`src/rtl/state_sequencer.sv`:
```
// state_sequencer: steps through a loaded table of {dwell, config} words, one entry per dwell period
module state_sequencer #(
    parameter int DATA_W  = 32,
    parameter int CFG_W   = 16,
    parameter int DWELL_W = 16,
    parameter int ADDR_W  = 5
) (
    input  logic              mainclk,
    input  logic              reset,
    input  logic              wr_en,
    input  logic [DATA_W-1:0] wr_data,
    input  logic              clear,
    input  logic              enable,
    input  logic              loop,
    output logic [CFG_W-1:0]  cfg,
    output logic [ADDR_W-1:0] state_index,
    output logic              step_pulse,
    output logic              done,
    output logic              seq_error,
    output logic [ADDR_W:0]   count
);
    localparam int DEPTH = 2 ** ADDR_W;
    localparam logic [ADDR_W:0]    FULL      = (ADDR_W + 1)'(DEPTH);
    localparam logic [ADDR_W:0]    CNT_ONE   = 1;
    localparam logic [ADDR_W-1:0]  IDX_ONE   = 1;
    localparam logic [DWELL_W-1:0] DWELL_ONE = 1;

    typedef enum logic [1:0] {IDLE, RUN, DONE, ERROR} state_t;

    state_t              state, state_n;
    logic [DATA_W-1:0]   mem [DEPTH];
    logic [DWELL_W-1:0]  dwell_cnt, dwell_n;
    logic [ADDR_W-1:0]   idx_n, entry;
    logic [ADDR_W:0]     count_n;
    logic [CFG_W-1:0]    cfg_n;
    logic [DATA_W-1:0]   word;
    logic                step_n, we, enter;

    // next state, table write decision and next-entry load; outputs default to zero outside RUN
    always_comb begin
        state_n = state;
        count_n = count;
        idx_n   = '0;
        dwell_n = '0;
        cfg_n   = '0;
        step_n  = 1'b0;
        we      = 1'b0;
        enter   = 1'b0;
        entry   = '0;
        case (state)
            IDLE: begin
                if (clear) begin
                    count_n = '0;
                end else if (wr_en) begin
                    if (count == FULL) begin
                        state_n = ERROR;
                    end else begin
                        we      = 1'b1;
                        count_n = count + CNT_ONE;
                    end
                end
                if (enable && state_n == IDLE) begin
                    if (count_n == '0) state_n = ERROR;
                    else enter = 1'b1;
                end
            end
            RUN: begin
                if (!enable) begin
                    state_n = IDLE;
                end else if (dwell_cnt == DWELL_ONE) begin
                    if ({1'b0, state_index} + CNT_ONE == count) begin
                        if (loop) enter = 1'b1;
                        else state_n = DONE;
                    end else begin
                        enter = 1'b1;
                        entry = state_index + IDX_ONE;
                    end
                end else begin
                    dwell_n = dwell_cnt - DWELL_ONE;
                    idx_n   = state_index;
                    cfg_n   = cfg;
                end
            end
            DONE, ERROR: state_n = enable ? state : IDLE;
            default: state_n = IDLE;
        endcase
        // a write accepted in the enabling cycle into an empty table is entry 0 itself
        word = (we && count == '0) ? wr_data : mem[entry];
        if (enter) begin
            if (word[DATA_W-1 -: DWELL_W] == '0) begin
                state_n = ERROR;
            end else begin
                state_n = RUN;
                idx_n   = entry;
                dwell_n = word[DATA_W-1 -: DWELL_W];
                cfg_n   = word[CFG_W-1:0];
                step_n  = (state == RUN);
            end
        end
    end

    // state register and registered outputs
    always_ff @(posedge mainclk) begin
        if (reset) begin
            state       <= IDLE;
            count       <= '0;
            dwell_cnt   <= '0;
            state_index <= '0;
            cfg         <= '0;
            step_pulse  <= 1'b0;
            done        <= 1'b0;
            seq_error   <= 1'b0;
        end else begin
            state       <= state_n;
            count       <= count_n;
            dwell_cnt   <= dwell_n;
            state_index <= idx_n;
            cfg         <= cfg_n;
            step_pulse  <= step_n;
            done        <= (state_n == DONE);
            seq_error   <= (state_n == ERROR);
        end
    end

    // table storage, deliberately not reset
    always_ff @(posedge mainclk) begin
        if (we && !reset) mem[count[ADDR_W-1:0]] <= wr_data;
    end
endmodule

```
`config.mk`:
```
export PLATFORM = asap7
export DESIGN_NAME = state_sequencer
export DESIGN_NICKNAME = d
export VERILOG_FILES = /design/src/rtl/state_sequencer.sv
export SDC_FILE = /design/constraint.sdc
export NUM_CORES = 1
export LEC_CHECK = 0
export BUFFER_PORTS_ARGS = -buffer_cell BUFx2_ASAP7_75t_R
export CAP_MARGIN = 40
export CORE_MARGIN = 1
export CORE_UTILIZATION = 50
export CORNER = BC
export CTS_CLUSTER_SIZE = 30
export DETAILED_ROUTE_END_ITERATION = 16
export PLACE_DENSITY = 0.68
export SLEW_MARGIN = 20
export SYNTH_ARGS = -nofsm -noshare
export SYNTH_HDL_FRONTEND = slang
export SYNTH_SLANG_ARGS = --single-unit
```
`constraint.sdc`:
```
# times in ps, capacitances in fF
create_clock -name mainclk -period 520 [get_ports mainclk]
set_input_delay 156 -clock mainclk [delete_from_list [all_inputs] [get_ports mainclk]]
set_output_delay 156 -clock mainclk [all_outputs]
set_load 1 [all_outputs]
```
`asap7_excerpts/config.mk`:
```
# Some lines of asap7/config.mk
# The design's config.mk overrides what is set with ?=.
export DONT_USE_CELLS          = *x1p*_ASAP7* *xp*_ASAP7*
export DONT_USE_CELLS          += SDF* ICG*
export PLACE_DENSITY ?= 0.60
export MIN_ROUTING_LAYER       ?= M2
export MIN_CLK_ROUTING_LAYER   ?= M4
export MAX_ROUTING_LAYER       ?= M7
```
`asap7_excerpts/tech.lef`:
```
# Some lines of asap7/lef/asap7_tech_1x_201209.lef
LAYER M2
  TYPE ROUTING ;
  DIRECTION HORIZONTAL ;
  WIDTH 0.018 ;
  PITCH 0.045 0.036 ;
END M2
LAYER M3
  TYPE ROUTING ;
  DIRECTION VERTICAL ;
  PITCH 0.036 ;
  WIDTH 0.018 ;
END M3
LAYER M4
  TYPE ROUTING ;
  DIRECTION HORIZONTAL ;
  PITCH 0.048 ;
  WIDTH 0.024 ;
END M4
LAYER M5
  TYPE ROUTING ;
  DIRECTION VERTICAL ;
  PITCH 0.048 ;
  WIDTH 0.024 ;
END M5
LAYER M6
  TYPE ROUTING ;
  DIRECTION HORIZONTAL ;
  PITCH 0.064 ;
  WIDTH 0.032 ;
END M6
LAYER M7
  TYPE ROUTING ;
  DIRECTION VERTICAL ;
  PITCH 0.064 ;
  WIDTH 0.032 ;
  TYPE ROUTING ;
  DIRECTION VERTICAL ;
END M7
# Some lines of asap7/lef/asap7sc7p5t_28_R_1x_220121a.lef
SITE asap7sc7p5t
  CLASS CORE ;
  SIZE 0.054 BY 0.270 ;
END asap7sc7p5t
```
`asap7_excerpts/setRC.tcl`:
```
# Some lines of asap7/setRC.tcl
# Resistance in kohm and capacitance in fF, per um of wire. Final timing uses extracted values instead.
set_layer_rc -layer M2 -resistance 4.62311E-02 -capacitance 1.84542E-01
set_layer_rc -layer M3 -resistance 3.63251E-02 -capacitance 1.53955E-01
set_layer_rc -layer M4 -resistance 2.03083E-02 -capacitance 1.89434E-01
set_layer_rc -layer M5 -resistance 1.93005E-02 -capacitance 1.71593E-01
set_layer_rc -layer M6 -resistance 1.18619E-02 -capacitance 1.76146E-01
set_layer_rc -layer M7 -resistance 1.25311E-02 -capacitance 1.47030E-01
set_wire_rc -signal -resistance 3.23151E-02 -capacitance 1.73323E-01
set_wire_rc -clock -resistance 5.13971E-02 -capacitance 1.44549E-01
```
`asap7_excerpts/cells.lib`:
```
/* Parts of the Liberty data used for synthesis and timing (excerpt, values as in the source).
   Cells: for some kinds of gate, the type with the most total area after synthesis of the first
   run. Some cells of the worst setup path after layout of the first run are included. Delay tables
   are given for some arcs of that path, cut to the rows and columns near its slews and loads. Units
   and nominal conditions, the same in each file, are given once. Everything else is left out. */
/* asap7/lib/NLDM/asap7sc7p5t_AO_RVT_FF_nldm_211120.lib.gz */
library (asap7sc7p5t_AO_RVT_FF_nldm_211120) {
  delay_model : table_lookup;
  capacitive_load_unit (1,ff);
  leakage_power_unit : "1pW";
  time_unit : "1ps";
  voltage_unit : "1V";
  input_threshold_pct_fall : 50;
  input_threshold_pct_rise : 50;
  nom_temperature : 0;
  nom_voltage : 0.77;
  output_threshold_pct_fall : 50;
  output_threshold_pct_rise : 50;
  slew_lower_threshold_pct_fall : 10;
  slew_lower_threshold_pct_rise : 10;
  slew_upper_threshold_pct_fall : 90;
  slew_upper_threshold_pct_rise : 90;
  operating_conditions (PVT_0P77V_0C) {
    process : 1;
    temperature : 0;
    voltage : 0.77;
  }
  cell (AO21x1_ASAP7_75t_R) {
    area : 0.08748;
    leakage_power () {
      value : 82.0151;
    }
    pin (Y) {
      direction : output;
      function : "(A1 * A2) + (B)";
    }
    pin (A1) {
      direction : input;
      capacitance : 0.620008;
      rise_capacitance : 0.620008;
      fall_capacitance : 0.611597;
    }
    pin (A2) {
      direction : input;
      capacitance : 0.634173;
      rise_capacitance : 0.634173;
      fall_capacitance : 0.634001;
    }
    pin (B) {
      direction : input;
      capacitance : 0.634463;
      rise_capacitance : 0.626818;
      fall_capacitance : 0.634463;
    }
  }
}
/* asap7/lib/NLDM/asap7sc7p5t_INVBUF_RVT_FF_nldm_220122.lib.gz */
library (asap7sc7p5t_INVBUF_RVT_FF_nldm_211120) {
  lu_table_template (delay_template_7x7_x1) {
    variable_1 : input_net_transition;
    variable_2 : total_output_net_capacitance;
  }
  cell (BUFx2_ASAP7_75t_R) {
    area : 0.0729;
    leakage_power () {
      value : 86.9786;
    }
    pin (Y) {
      direction : output;
      function : "A";
      timing () {
        related_pin : "A";
        timing_sense : positive_unate;
        timing_type : combinational;
        cell_fall (delay_template_7x7_x1) {
          index_1 ("80, 160, 320");
          index_2 ("1.44, 2.88, 5.76");
          values ( \
            "29.5341, 32.0679, 36.0939", \
            "38.7051, 41.5085, 45.8997", \
            "51.8613, 55.0698, 59.9474" \
          );
        }
      }
    }
    pin (A) {
      direction : input;
      capacitance : 0.577042;
      rise_capacitance : 0.577042;
      fall_capacitance : 0.576706;
    }
  }
  cell (BUFx3_ASAP7_75t_R) {
    area : 0.08748;
    pin (Y) {
      direction : output;
      function : "A";
      timing () {
        related_pin : "A";
        timing_sense : positive_unate;
        timing_type : combinational;
        cell_rise (delay_template_7x7_x1) {
          index_1 ("40, 80");
          index_2 ("11.52, 23.04");
          values ( \
            "29.4169, 39.6587", \
            "34.2457, 44.549" \
          );
        }
      }
    }
    pin (A) {
      direction : input;
      capacitance : 0.693513;
      rise_capacitance : 0.693366;
      fall_capacitance : 0.693513;
    }
  }
  cell (BUFx6f_ASAP7_75t_R) {
    area : 0.1458;
    pin (Y) {
      direction : output;
      function : "A";
      timing () {
        related_pin : "A";
        timing_sense : positive_unate;
        timing_type : combinational;
        cell_fall (delay_template_7x7_x1) {
          index_1 ("5, 10, 20, 40, 80");
          index_2 ("46.08, 92.16, 184.32");
          values ( \
            "30.1405, 48.369, 84.7359", \
            "31.841, 50.0699, 86.4332", \
            "34.9128, 53.1437, 89.5148", \
            "39.6808, 57.9089, 94.2168", \
            "46.4456, 64.7215, 101.006" \
          );
        }
      }
    }
    pin (A) {
      direction : input;
      capacitance : 1.33316;
      rise_capacitance : 1.33316;
      fall_capacitance : 1.32962;
    }
  }
  cell (INVx3_ASAP7_75t_R) {
    area : 0.0729;
    pin (Y) {
      direction : output;
      function : "!A";
      timing () {
        related_pin : "A";
        timing_sense : negative_unate;
        timing_type : combinational;
        cell_fall (delay_template_7x7_x1) {
          index_1 ("20, 40, 80");
          index_2 ("1.44, 2.88");
          values ( \
            "6.05869, 8.23703", \
            "7.5174, 10.3766", \
            "9.16174, 12.9761" \
          );
        }
      }
    }
    pin (A) {
      direction : input;
      capacitance : 1.95945;
      rise_capacitance : 1.95867;
      fall_capacitance : 1.95945;
    }
  }
}
/* asap7/lib/NLDM/asap7sc7p5t_SIMPLE_RVT_FF_nldm_211120.lib.gz */
library (asap7sc7p5t_SIMPLE_RVT_FF_nldm_250407) {
  cell (AND2x2_ASAP7_75t_R) {
    area : 0.08748;
    cell_leakage_power : 91.3895;
    leakage_power () {
      value : 91.3895;
    }
    pin (Y) {
      direction : output;
      function : "(A * B)";
    }
    pin (A) {
      direction : input;
      capacitance : 0.565527;
      rise_capacitance : 0.565527;
      fall_capacitance : 0.554236;
    }
    pin (B) {
      direction : input;
      capacitance : 0.577011;
      rise_capacitance : 0.576139;
      fall_capacitance : 0.577011;
    }
  }
  cell (NOR2x1_ASAP7_75t_R) {
    area : 0.08748;
    cell_leakage_power : 45.8729;
    leakage_power () {
      value : 45.8729;
    }
    pin (Y) {
      direction : output;
      function : "(!A * !B)";
    }
    pin (A) {
      direction : input;
      capacitance : 1.08944;
      rise_capacitance : 1.05275;
      fall_capacitance : 1.08944;
    }
    pin (B) {
      direction : input;
      capacitance : 1.10419;
      rise_capacitance : 1.10419;
      fall_capacitance : 1.10223;
    }
  }
}
/* asap7/lib/NLDM/asap7sc7p5t_SEQ_RVT_FF_nldm_220123.lib */
library (asap7sc7p5t_SEQ_RVT_FF_nldm_220123) {
  lu_table_template (delay_template_7x7) {
    variable_1 : input_net_transition;
    variable_2 : total_output_net_capacitance;
  }
  cell (DFFHQNx1_ASAP7_75t_R) {
    area : 0.2916;
    leakage_power () {
      value : 150.698;
    }
    pin (QN) {
      direction : output;
      function : "IQN";
    }
    pin (CLK) {
      direction : input;
      capacitance : 0.52201;
      rise_capacitance : 0.517449;
      fall_capacitance : 0.52201;
    }
    pin (D) {
      direction : input;
      capacitance : 0.62135;
      rise_capacitance : 0.62135;
      fall_capacitance : 0.619256;
    }
    ff (IQN,IQNN) {
      clocked_on : "CLK";
      next_state : "!D";
    }
  }
  cell (DFFHQNx3_ASAP7_75t_R) {
    area : 0.32076;
    pin (QN) {
      direction : output;
      function : "IQN";
      timing () {
        related_pin : "CLK";
        timing_sense : non_unate;
        timing_type : rising_edge;
        cell_rise (delay_template_7x7) {
          index_1 ("5, 10, 20");
          index_2 ("5.76, 11.52");
          values ( \
            "52.2854, 60.41", \
            "53.8605, 61.963", \
            "56.4425, 64.5615" \
          );
        }
      }
    }
    pin (CLK) {
      direction : input;
      capacitance : 0.522174;
      rise_capacitance : 0.518012;
      fall_capacitance : 0.522174;
    }
    pin (D) {
      direction : input;
      capacitance : 0.621641;
      rise_capacitance : 0.621641;
      fall_capacitance : 0.619516;
    }
    ff (IQN,IQNN) {
      clocked_on : "CLK";
      next_state : "!D";
    }
  }
}
```
======== Yosys cells after proc, flatten, opt, wreduce, memory -nomap -nowiden ========
Memories as Yosys holds them, arrays and structs flattened.
Index checks and enable logic that the tools add are counted.
word-level totals
  bits in writable memories ............... 1,024
  input bits .............................. 38
  output and inout bits ................... 30
  word-level logic and storage cells ...... 84
  memories kept ........................... 1
  register bits ........................... 48
operators by class
  bitwise operators ....................... 1
  add/subtract/negate cells ............... 4
  equality and inequality tests ........... 8
  reductions and logical operators ........ 11
  multiplexer cells ....................... 51
memories
  memory  depth  bits a word  rd ports  clocked after Yosys merged registers in  write ports  RTL line  source
  mem     32     32           1         0                                        1            31        logic [DATA_W-1:0] mem [DEPTH];
operators by type and width
  cell                   count
  $mux 16                10
  $mux 5                 9
  $mux 32                1
  $mux 2                 13
  $mux 6                 4
  $eq 16x1->1 const B    1
  $logic_not 16->1       1
  $sub 16x1->16 const B  1
  $logic_not 6->1        2
  $mux 1                 12
  $eq 2x2->1 const B     4
  $add 5x1->6 const B    1
  $add 6x1->6 const B    1
  $eq 6x6->1             1
  $eq 6x6->1 const B     1
  $pmux 2 s3             1
  $add 5x1->5 const B    1
  $logic_not 2->1        2
  $logic_and 1x1->1      3
  $reduce_or 3->1        1
  $eq 2x1->1 const B     1
  $pmux 1 s2             1
  $reduce_or 2->1        1
  $logic_not 1->1        1
  $not 1->1              1

======== Longest topological paths before layout ========
Gate-level depths: netlist of the first run.
An unclocked memory read counts as a cell.
  depth after elaboration ................. 12
  mapped depth ............................ 18
  mapped depth without buffers ............ 12

======== Worst setup path before layout of the first run ========
No wires, ideal clock.
  kind .................................... input to register
  from .................................... input port enable
  to ...................................... register dwell_cnt[15]
  required time ........................... 504.7 ps
  slack ................................... 36.7 ps
  stages .................................. 16
  arrival ................................. 468.0 ps
  library setup time ...................... 15.3 ps
  cell sequence ........................... INVx1 OR3x1 OR4x1 AO31x2 BUFx3 BUFx3 OA33x2 OA211x2 AOI21x1 AO21x1 OA21x2 AOI211x1 AO31x2 BUFx12f BUFx12f OAI21x1
on the way
  longest elaborated chain between the ends .. 7
  elaborated cells between the ends (all ways) .. 13
ends and longest elaborated chain
  item                  RTL line  source
  from (decl)           13        input logic enable,
  $mux 5                68        if (!enable) begin
  $mux 5                50        case (state)
  $mem_v2 32x32         -
  $mux 32               88        word = (we && count == '0) ? wr_data : mem[entry];
  $logic_not 16->1      90        if (word[DATA_W-1 -: DWELL_W] == '0) begin
  $mux 16               90
  $mux 16 (*)           89        if (enter) begin
  to (signal assigned)  116       dwell_cnt <= dwell_n;
  to (decl)             32        logic [DWELL_W-1:0] dwell_cnt, dwell_n;
Every way passes the cells marked *; elsewhere a longest branch is shown, timed or not.
A chain may end at the register's enable or synchronous reset.

======== Final worst setup path of the first run ========
  from .................................... register state_index[0]
  to ...................................... output port state_index[0]
RTL lines
  item                    RTL line  source
  from (decl)             16        output logic [ADDR_W-1:0] state_index,
  from (signal assigned)  117       state_index <= idx_n;
No word-level cell between the ends.

======== The excerpt's cells in the synthesized netlist of the first run ========
cells by type
  library cell                   count  total area (µm²)
  DFFHQNx1                       1,072  312.595
  AO21x1                         1,213  106.113
  NOR2x1                         1,032  90.279
  BUFx2                          523    38.127
  AND2x2                         333    29.131
  BUFx3                          15     1.312
  BUFx6f                         1      0.146
  types not in the excerpt (36)  1,231  135.259
  all cells                      5,420  712.962

======== Worst setup path after layout of the first run, arc by arc ========
Extracted parasitics: loads include the wires, and delays are computed at the effective capacitance, not at the whole load.
launch
  kind .................................... register to output
  launch clock arrival .................... 82.0 ps
arcs
  library cell  arc        edge in and out  input wire delay (ps)  input slew (ps)  fanout  load capacitance (fF)  arc delay (ps)
  DFFHQNx3      CLK to QN  rise to rise     0.0                    15.6             11      11.31                  61.3
  BUFx3         A to Y     rise to rise     2.8                    41.8             19      16.77                  32.4
  INVx3         A to Y     rise to fall     0.6                    40.1             3       2.79                   10.1
  BUFx6f        A to Y     fall to fall     0.2                    13.0             46      46.71                  18.3
  BUFx6f        A to Y     fall to fall     6.7                    52.0             91      72.03                  35.9
  BUFx2         A to Y     fall to fall     63.1                   201.9            1       1.15                   41.6
at the end point
  arrival ................................. 355.0 ps
  required time ........................... 364.0 ps
  slack ................................... 9.0 ps

==> impl_metrics.yaml, run 1 <==
critical_path:
  critPathBufInv: 5
  crit_top_cell: "BUFx6f"
  crit_path_end_kind: "output pin"
  start_kind: "flip-flop"
  cp.arrival_ps: 355
  worstPathRequired_ps: 364
  critPathLaunch: "state_index[0]"
  slowest_delay_ps: 61
  crit_type: "reg -> out"
  path_cells: "BUFx3 -> INVx3 -> BUFx6f -> BUFx6f -> BUFx2"
  slowest_stage: "DFFHQNx3"
  path_delay_family: "buffers and inverters"
  path_max_fanout: 91
  reg2reg_from: "count[4]"
clock_network:
  htree_levels: 2
  cts_root_buffer: "BUFx8"
  numCtsBuffers: 54
  post_cts_resized: 0
  cts_hold_buffers: 0
  cts_setup_buffers: 0
  insertion_delay_ps: 88
  cts_tree: "done"
  cts.clk_slew.worst_paths_ps: 16
  clk_path_buf_depth: 3
  clkSinkCount: 1072
layout:
  fillers: 6986
  final_design_area_no_fill_um2: 742
  layout_commonest_cell: "AO21x1"
  area_growth_pct: 4.07
  mostFrequentLayoutCells: "AO21x1, DFFHQNx1, NOR2x1"
  diodes: 0
  fin_util_pct: 52.5
  nets: 5292
  final_layout_size_suffix_gt1_share_pct: 21.9
global_route:
  grt_pass1_vias: 42500
  grt_pass1_wl_um: 27000
  grt_max_degree: 96
  track_usage_pct: 13.9
  globalRoute.totalOverflow: 0
floorplanning:
  design.core.area_um2: 1410
  die_w_um: 39.8
  ioPinCount: 68
  die-area_um2: 1580
  start_util_pct: 50.4
  num_rows: 139
  die_y_um: 39.8
pwr:
  p_leak_nw: 518
  power_density_nw_per_um2: 8480
  peakVddDrop_mv: 4.78
sta:
  tns_ps: 0
  worst_slack_ps: 8.99
  final-max-slew-violation-count: 0
  fin_crit_sh_pct: 98.3
  setup_violations: 0
  rsz0062_at_grt: "false"
  fmax_mhz: 1960
  slew_headroom_pct: 35.0
  hold_violations: 0
  skew_ps: 12.9
  fin_crit_ps: 511
  whs_ps: 38.8
  tightest_slew_ps: 208
route:
  drc: 0
  drt_iter0_drc: 1369
  first_pass_iters: 7
  wl_um: 18900
  antenna_left: 0
  vias_per_cell: 8.89
  vias: 50200
  wire_per_inst_um: 3.35
run_status:
  outcome: "completed"
placed_design:
  gp_congestion: 0.633
  place_area_um2: 717
  pre_cts_ws_ps: -0.277
  io_buffers: 67
  dp_hpwl_um: 12100
yosys:
  ys_seq_area_share_pct: 43.8
  syn_avg_cell_area_um2: 0.132
  async_reset_ff_share_pct: 0
  ys_types: 43
  syn_nets: 5458
  ys_warn_count: 1
  netlist_area_um2: 713
  ys_ff_latch: 1072
  postSynthCellCount: 5420
  synth-main-ff-cell: "DFFHQNx1"
worst_hold_path:
  hold_path.class: "reg -> reg"
  min_from: "mem[0][26]"
job:
  drv_cap: 0
[where the power goes]
part	switching [W]	total (W)	internal [W]
clock network	0.00114	0.00245	0.00131
logic	0.000244	0.000544	0.000299
registers	0.0000637	0.00330	0.00324
total	0.00145	0.00629	0.00485
[per-layer routing]
layer | vias to the layer above | track usage, % | routed length [um] | share of wire (%)
M1 | 18400 | - | - | -
M2 | 28000 | 33.0 | 6910 | 37
M3 | 3492 | 29.4 | 9420 | 50
M4 | 297 | 2.45 | 2110 | 11
M5 | 10 | 2.40 | 459 | 2.4
M6 | 0 | 0 | 13 | 0.069
M7 | - | 0 | 0 | 0
[area by class of cell]
type	instances	area, um^2	area share (%)
Clock buffer	88	23.8	3.21
Clock inverter	13	1.62	0.218
Inverter	97	4.27	0.576
Multi-Input combinational cell	3708	357	48.1
Sequential cell	1072	313	42.1
Tap cell	348	10.1	1.37
Timing Repair Buffer	321	32.6	4.40
[sequential cells by signal (all words and copies together), names as in the netlist]
signal	count
count	6
done	1
seq_error	1
state	2
mem	1024
step_pulse	1
cfg	16
state_index	5
dwell_cnt	16
[final timing paths]
kind                     to  slack, ps  depth (start not counted)
max reg2reg   dwell_cnt[12]         24                         14
min              mem[0][26]         39                          1
max          state_index[0]          9                          5
min reg2reg      mem[0][26]         39                          1
[synth_stat cells (5+ instances only)]
cell	number	area share, %
BUFx3	15	0.18
AO32x1	23	0.38
AND5x1	5	0.082
OAI21x1	31	0.51
OA21x2	82	1.2
NAND2x1	73	0.90
DFFHQNx1	1072	44
OR4x1	20	0.29
OA33x2	20	0.41
OAI22x1	44	0.90
OA31x2	6	0.18
AOI211x1	7	0.17
AO221x1	169	3.5
AOI21x1	17	0.28
OR5x1	6	0.098
INVx1	97	0.60
OR3x1	199	2.4
BUFx2	523	5.3
AO21x1	1213	15
NOR3x1	5	0.11
AO31x2	8	0.26
XNOR2x2	13	0.29
NOR2x1	1032	13
OA222x2	13	0.32
OA211x2	166	2.7
XOR2x2	9	0.20
AND4x1	18	0.26
AND2x2	333	4.1
AOI22x1	19	0.39
AND3x1	111	1.4
OA22x2	9	0.18
OR2x2	41	0.50
[worst reg2reg max path: cells and delay by family, from the launching register on]
| family | cells | stage delay (ps) |
|---|---|---|
| simple gates | 5 | 143 |
| compound gates | 6 | 168 |
| flops | 1 | 73 |
| buf+inv | 3 | 93 |
[cell families after synthesis]
kind of cell,Yosys count,synth area share (%)
buf+inv,640,6.27
flops,1072,43.8
compound gates,1838,26.5
xor+xnor,22,0.495
simple gates,1848,22.9
[stage by stage]
| stage | std cells | total power, W |
|---|---|---|
| final | 5647 | 0.00629 |
| after global routing | 5647 | 0.00639 |
| after CTS | 5647 | 0.00629 |
| after detailed placement | 5546 | 0.00395 |
| after global placement | 5545 | 0.00395 |
| after floorplan | 5420 | 0.00388 |
No activity file was read; power rests on OpenSTA's default activity.
==> run 2, diff against run 1 <==
--- a/config.mk
+++ b/config.mk
@@ -8,11 +8,11 @@
 export BUFFER_PORTS_ARGS = -buffer_cell BUFx2_ASAP7_75t_R
 export CAP_MARGIN = 40
 export CORE_MARGIN = 1
-export CORE_UTILIZATION = 50
+export CORE_UTILIZATION = 60
 export CORNER = BC
 export CTS_CLUSTER_SIZE = 30
 export DETAILED_ROUTE_END_ITERATION = 16
-export PLACE_DENSITY = 0.68
+export PLACE_DENSITY = 0.79
 export SLEW_MARGIN = 20
 export SYNTH_ARGS = -nofsm -noshare
 export SYNTH_HDL_FRONTEND = slang
==> run 2 against run 1 <==
Sequential cell count stayed put. Final cell count down 0.87%. Via count up 1.5%. Count of clock-buffer cells in the layout fell by 4. Largest power group unchanged. Routed wire length down 4.1%. Combinational power about the same. Global-route usage rose by 2.1 points. Sequential share of layout area up 0.17 points. Critical endpoint unchanged.
==> impl_metrics.yaml, run 2 (synthesis results as in run 1) <==
run_status:
  outcome: "completed"
sta:
  final-max-slew-violation-count: 0
  whs_ps: 36.0
  fin_crit_sh_pct: 98.7
  skew_ps: 9.56
  tns_ps: 0
  slew_headroom_pct: 22.4
  rsz0062_at_grt: "false"
  tightest_slew_ps: 248
  setup_violations: 0
  fmax_mhz: 1950
  hold_violations: 0
  fin_crit_ps: 513
pwr:
  power_density_nw_per_um2: 8400
  peakVddDrop_mv: 4.96
  p_leak_nw: 516
layout:
  fin_util_pct: 62.6
  layout_commonest_cell: "AO21x1"
  fillers: 5822
  nets: 5277
  final_design_area_no_fill_um2: 739
  final_layout_size_suffix_gt1_share_pct: 21.6
  area_growth_pct: 3.65
  mostFrequentLayoutCells: "AO21x1, DFFHQNx1, NOR2x1"
  diodes: 0
  largest_reg_flops: 1024
clock_network:
  htree_levels: 2
  insertion_delay_ps: 84
  cts_setup_buffers: 0
  clkSinkCount: 1072
  clk_path_buf_depth: 3
  numCtsBuffers: 52
  cts_root_buffer: "BUFx8"
  cts.clk_slew.worst_paths_ps: 15
  cts_tree: "done"
critical_path:
  path_cells: "BUFx4f -> INVx3 -> BUFx3 -> BUFx10 -> BUFx6f"
  start_kind: "flip-flop"
  path_max_fanout: 102
  cp.arrival_ps: 357
  crit_path_end_kind: "output pin"
  slowest_stage: "DFFHQNx3"
  slowest_delay_ps: 56
  crit_type: "reg -> out"
  path_delay_family: "buffers and inverters"
  worstPathRequired_ps: 364
  critPathBufInv: 5
route:
  first_pass_iters: 5
  wl_um: 18100
  drc: 0
  wire_per_inst_um: 3.24
  vias_per_cell: 9.10
  vias: 50900
  drt_iter0_drc: 1570
  antenna_left: 0
placed_design:
  gp_congestion: 0.644
  io_buffers: 67
  place_area_um2: 714
  dp_hpwl_um: 11400
floorplanning:
  die_y_um: 36.5
  start_util_pct: 60.4
  ioPinCount: 68
  num_rows: 127
  die-area_um2: 1330
  die_w_um: 36.5
  design.core.area_um2: 1180
global_route:
  grt_pass1_vias: 43200
  grt_max_degree: 124
  globalRoute.totalOverflow: 0
  grt_pass1_wl_um: 26300
  track_usage_pct: 16.0
job:
  drv_cap: 0
worst_hold_path:
  hold_path.class: "reg -> reg"
run 2: cell count changes in the layout (fill, tap and decap cells not counted), sizes merged:
cell / change
INV: -1
BUF: -17
CKINVDC: -1
run 2: report_power, final:
part / internal (W) / switching [W] / total, W
clock network: 0.00125 / 0.00111 / 0.00236
logic: 0.000300 / 0.000244 / 0.000545
registers: 0.00324 / 0.0000638 / 0.00330
run 2: worst paths after layout:
| kind | start | to | slack (ps) | cells after the start |
|---|---|---|---|---|
| setup / recovery | state_index[0] | state_index[0] | 7 | 5 |
| hold reg to reg | cfg[5] | cfg[5] | 36 | 1 |
| hold / removal | cfg[5] | cfg[5] | 36 | 1 |
| setup reg to reg | state_index[0] | dwell_cnt[13] | 29 | 13 |
run 2: worst reg2reg max path, stage delays in order (launching register included):
cell      delay, ps
DFFHQNx3         56
BUFx3            39
OR2x2            31
NOR3x1           15
NOR3x1           22
OR3x1            59
AND3x1           53
NOR2x1           39
OA211x2          47
AO221x1          26
AND5x1           23
AO31x2           23
BUFx3            28
OAI22x1          17
run 2: metrics by stage:
stage	cells	power, W	setup WS, ps
2_1_floorplan	5420	0.00388	36.7
3_3_place_gp	5501	0.00395	-4.82
3_5_place_dp	5502	0.00395	-4.84
4_1_cts	5597	0.00619	31.8
5_1_grt	5598	0.00630	2.11
6_report	5598	0.00621	6.53
run 2: metal layers:
layer	vias up	wire, um	global-route usage, %
M1	18300	-	-
M2	27600	6260	39.9
M3	4647	8360	31.4
M4	339	3120	4.45
M5	4	399	2.38
M6	0	4	0
M7	-	0	0
run 2: final cells by class:
type	count	area, um^2	share of cell area, %
multi-input cells	3708	357	48.3
inverters	97	4.27	0.578
clock buffers	84	22.9	3.10
well taps	318	9.27	1.25
clock inverters	11	1.12	0.152
flip-flops and latches	1072	313	42.3
repair buffers	308	31.9	4.32
run 2: timing repair:
| action | CTS | global route |
|---|---|---|
| setup endpoints to repair | 0 | 1 |
| gates resized for setup | 0 | 5 |
| hold buffers | 0 | 0 |
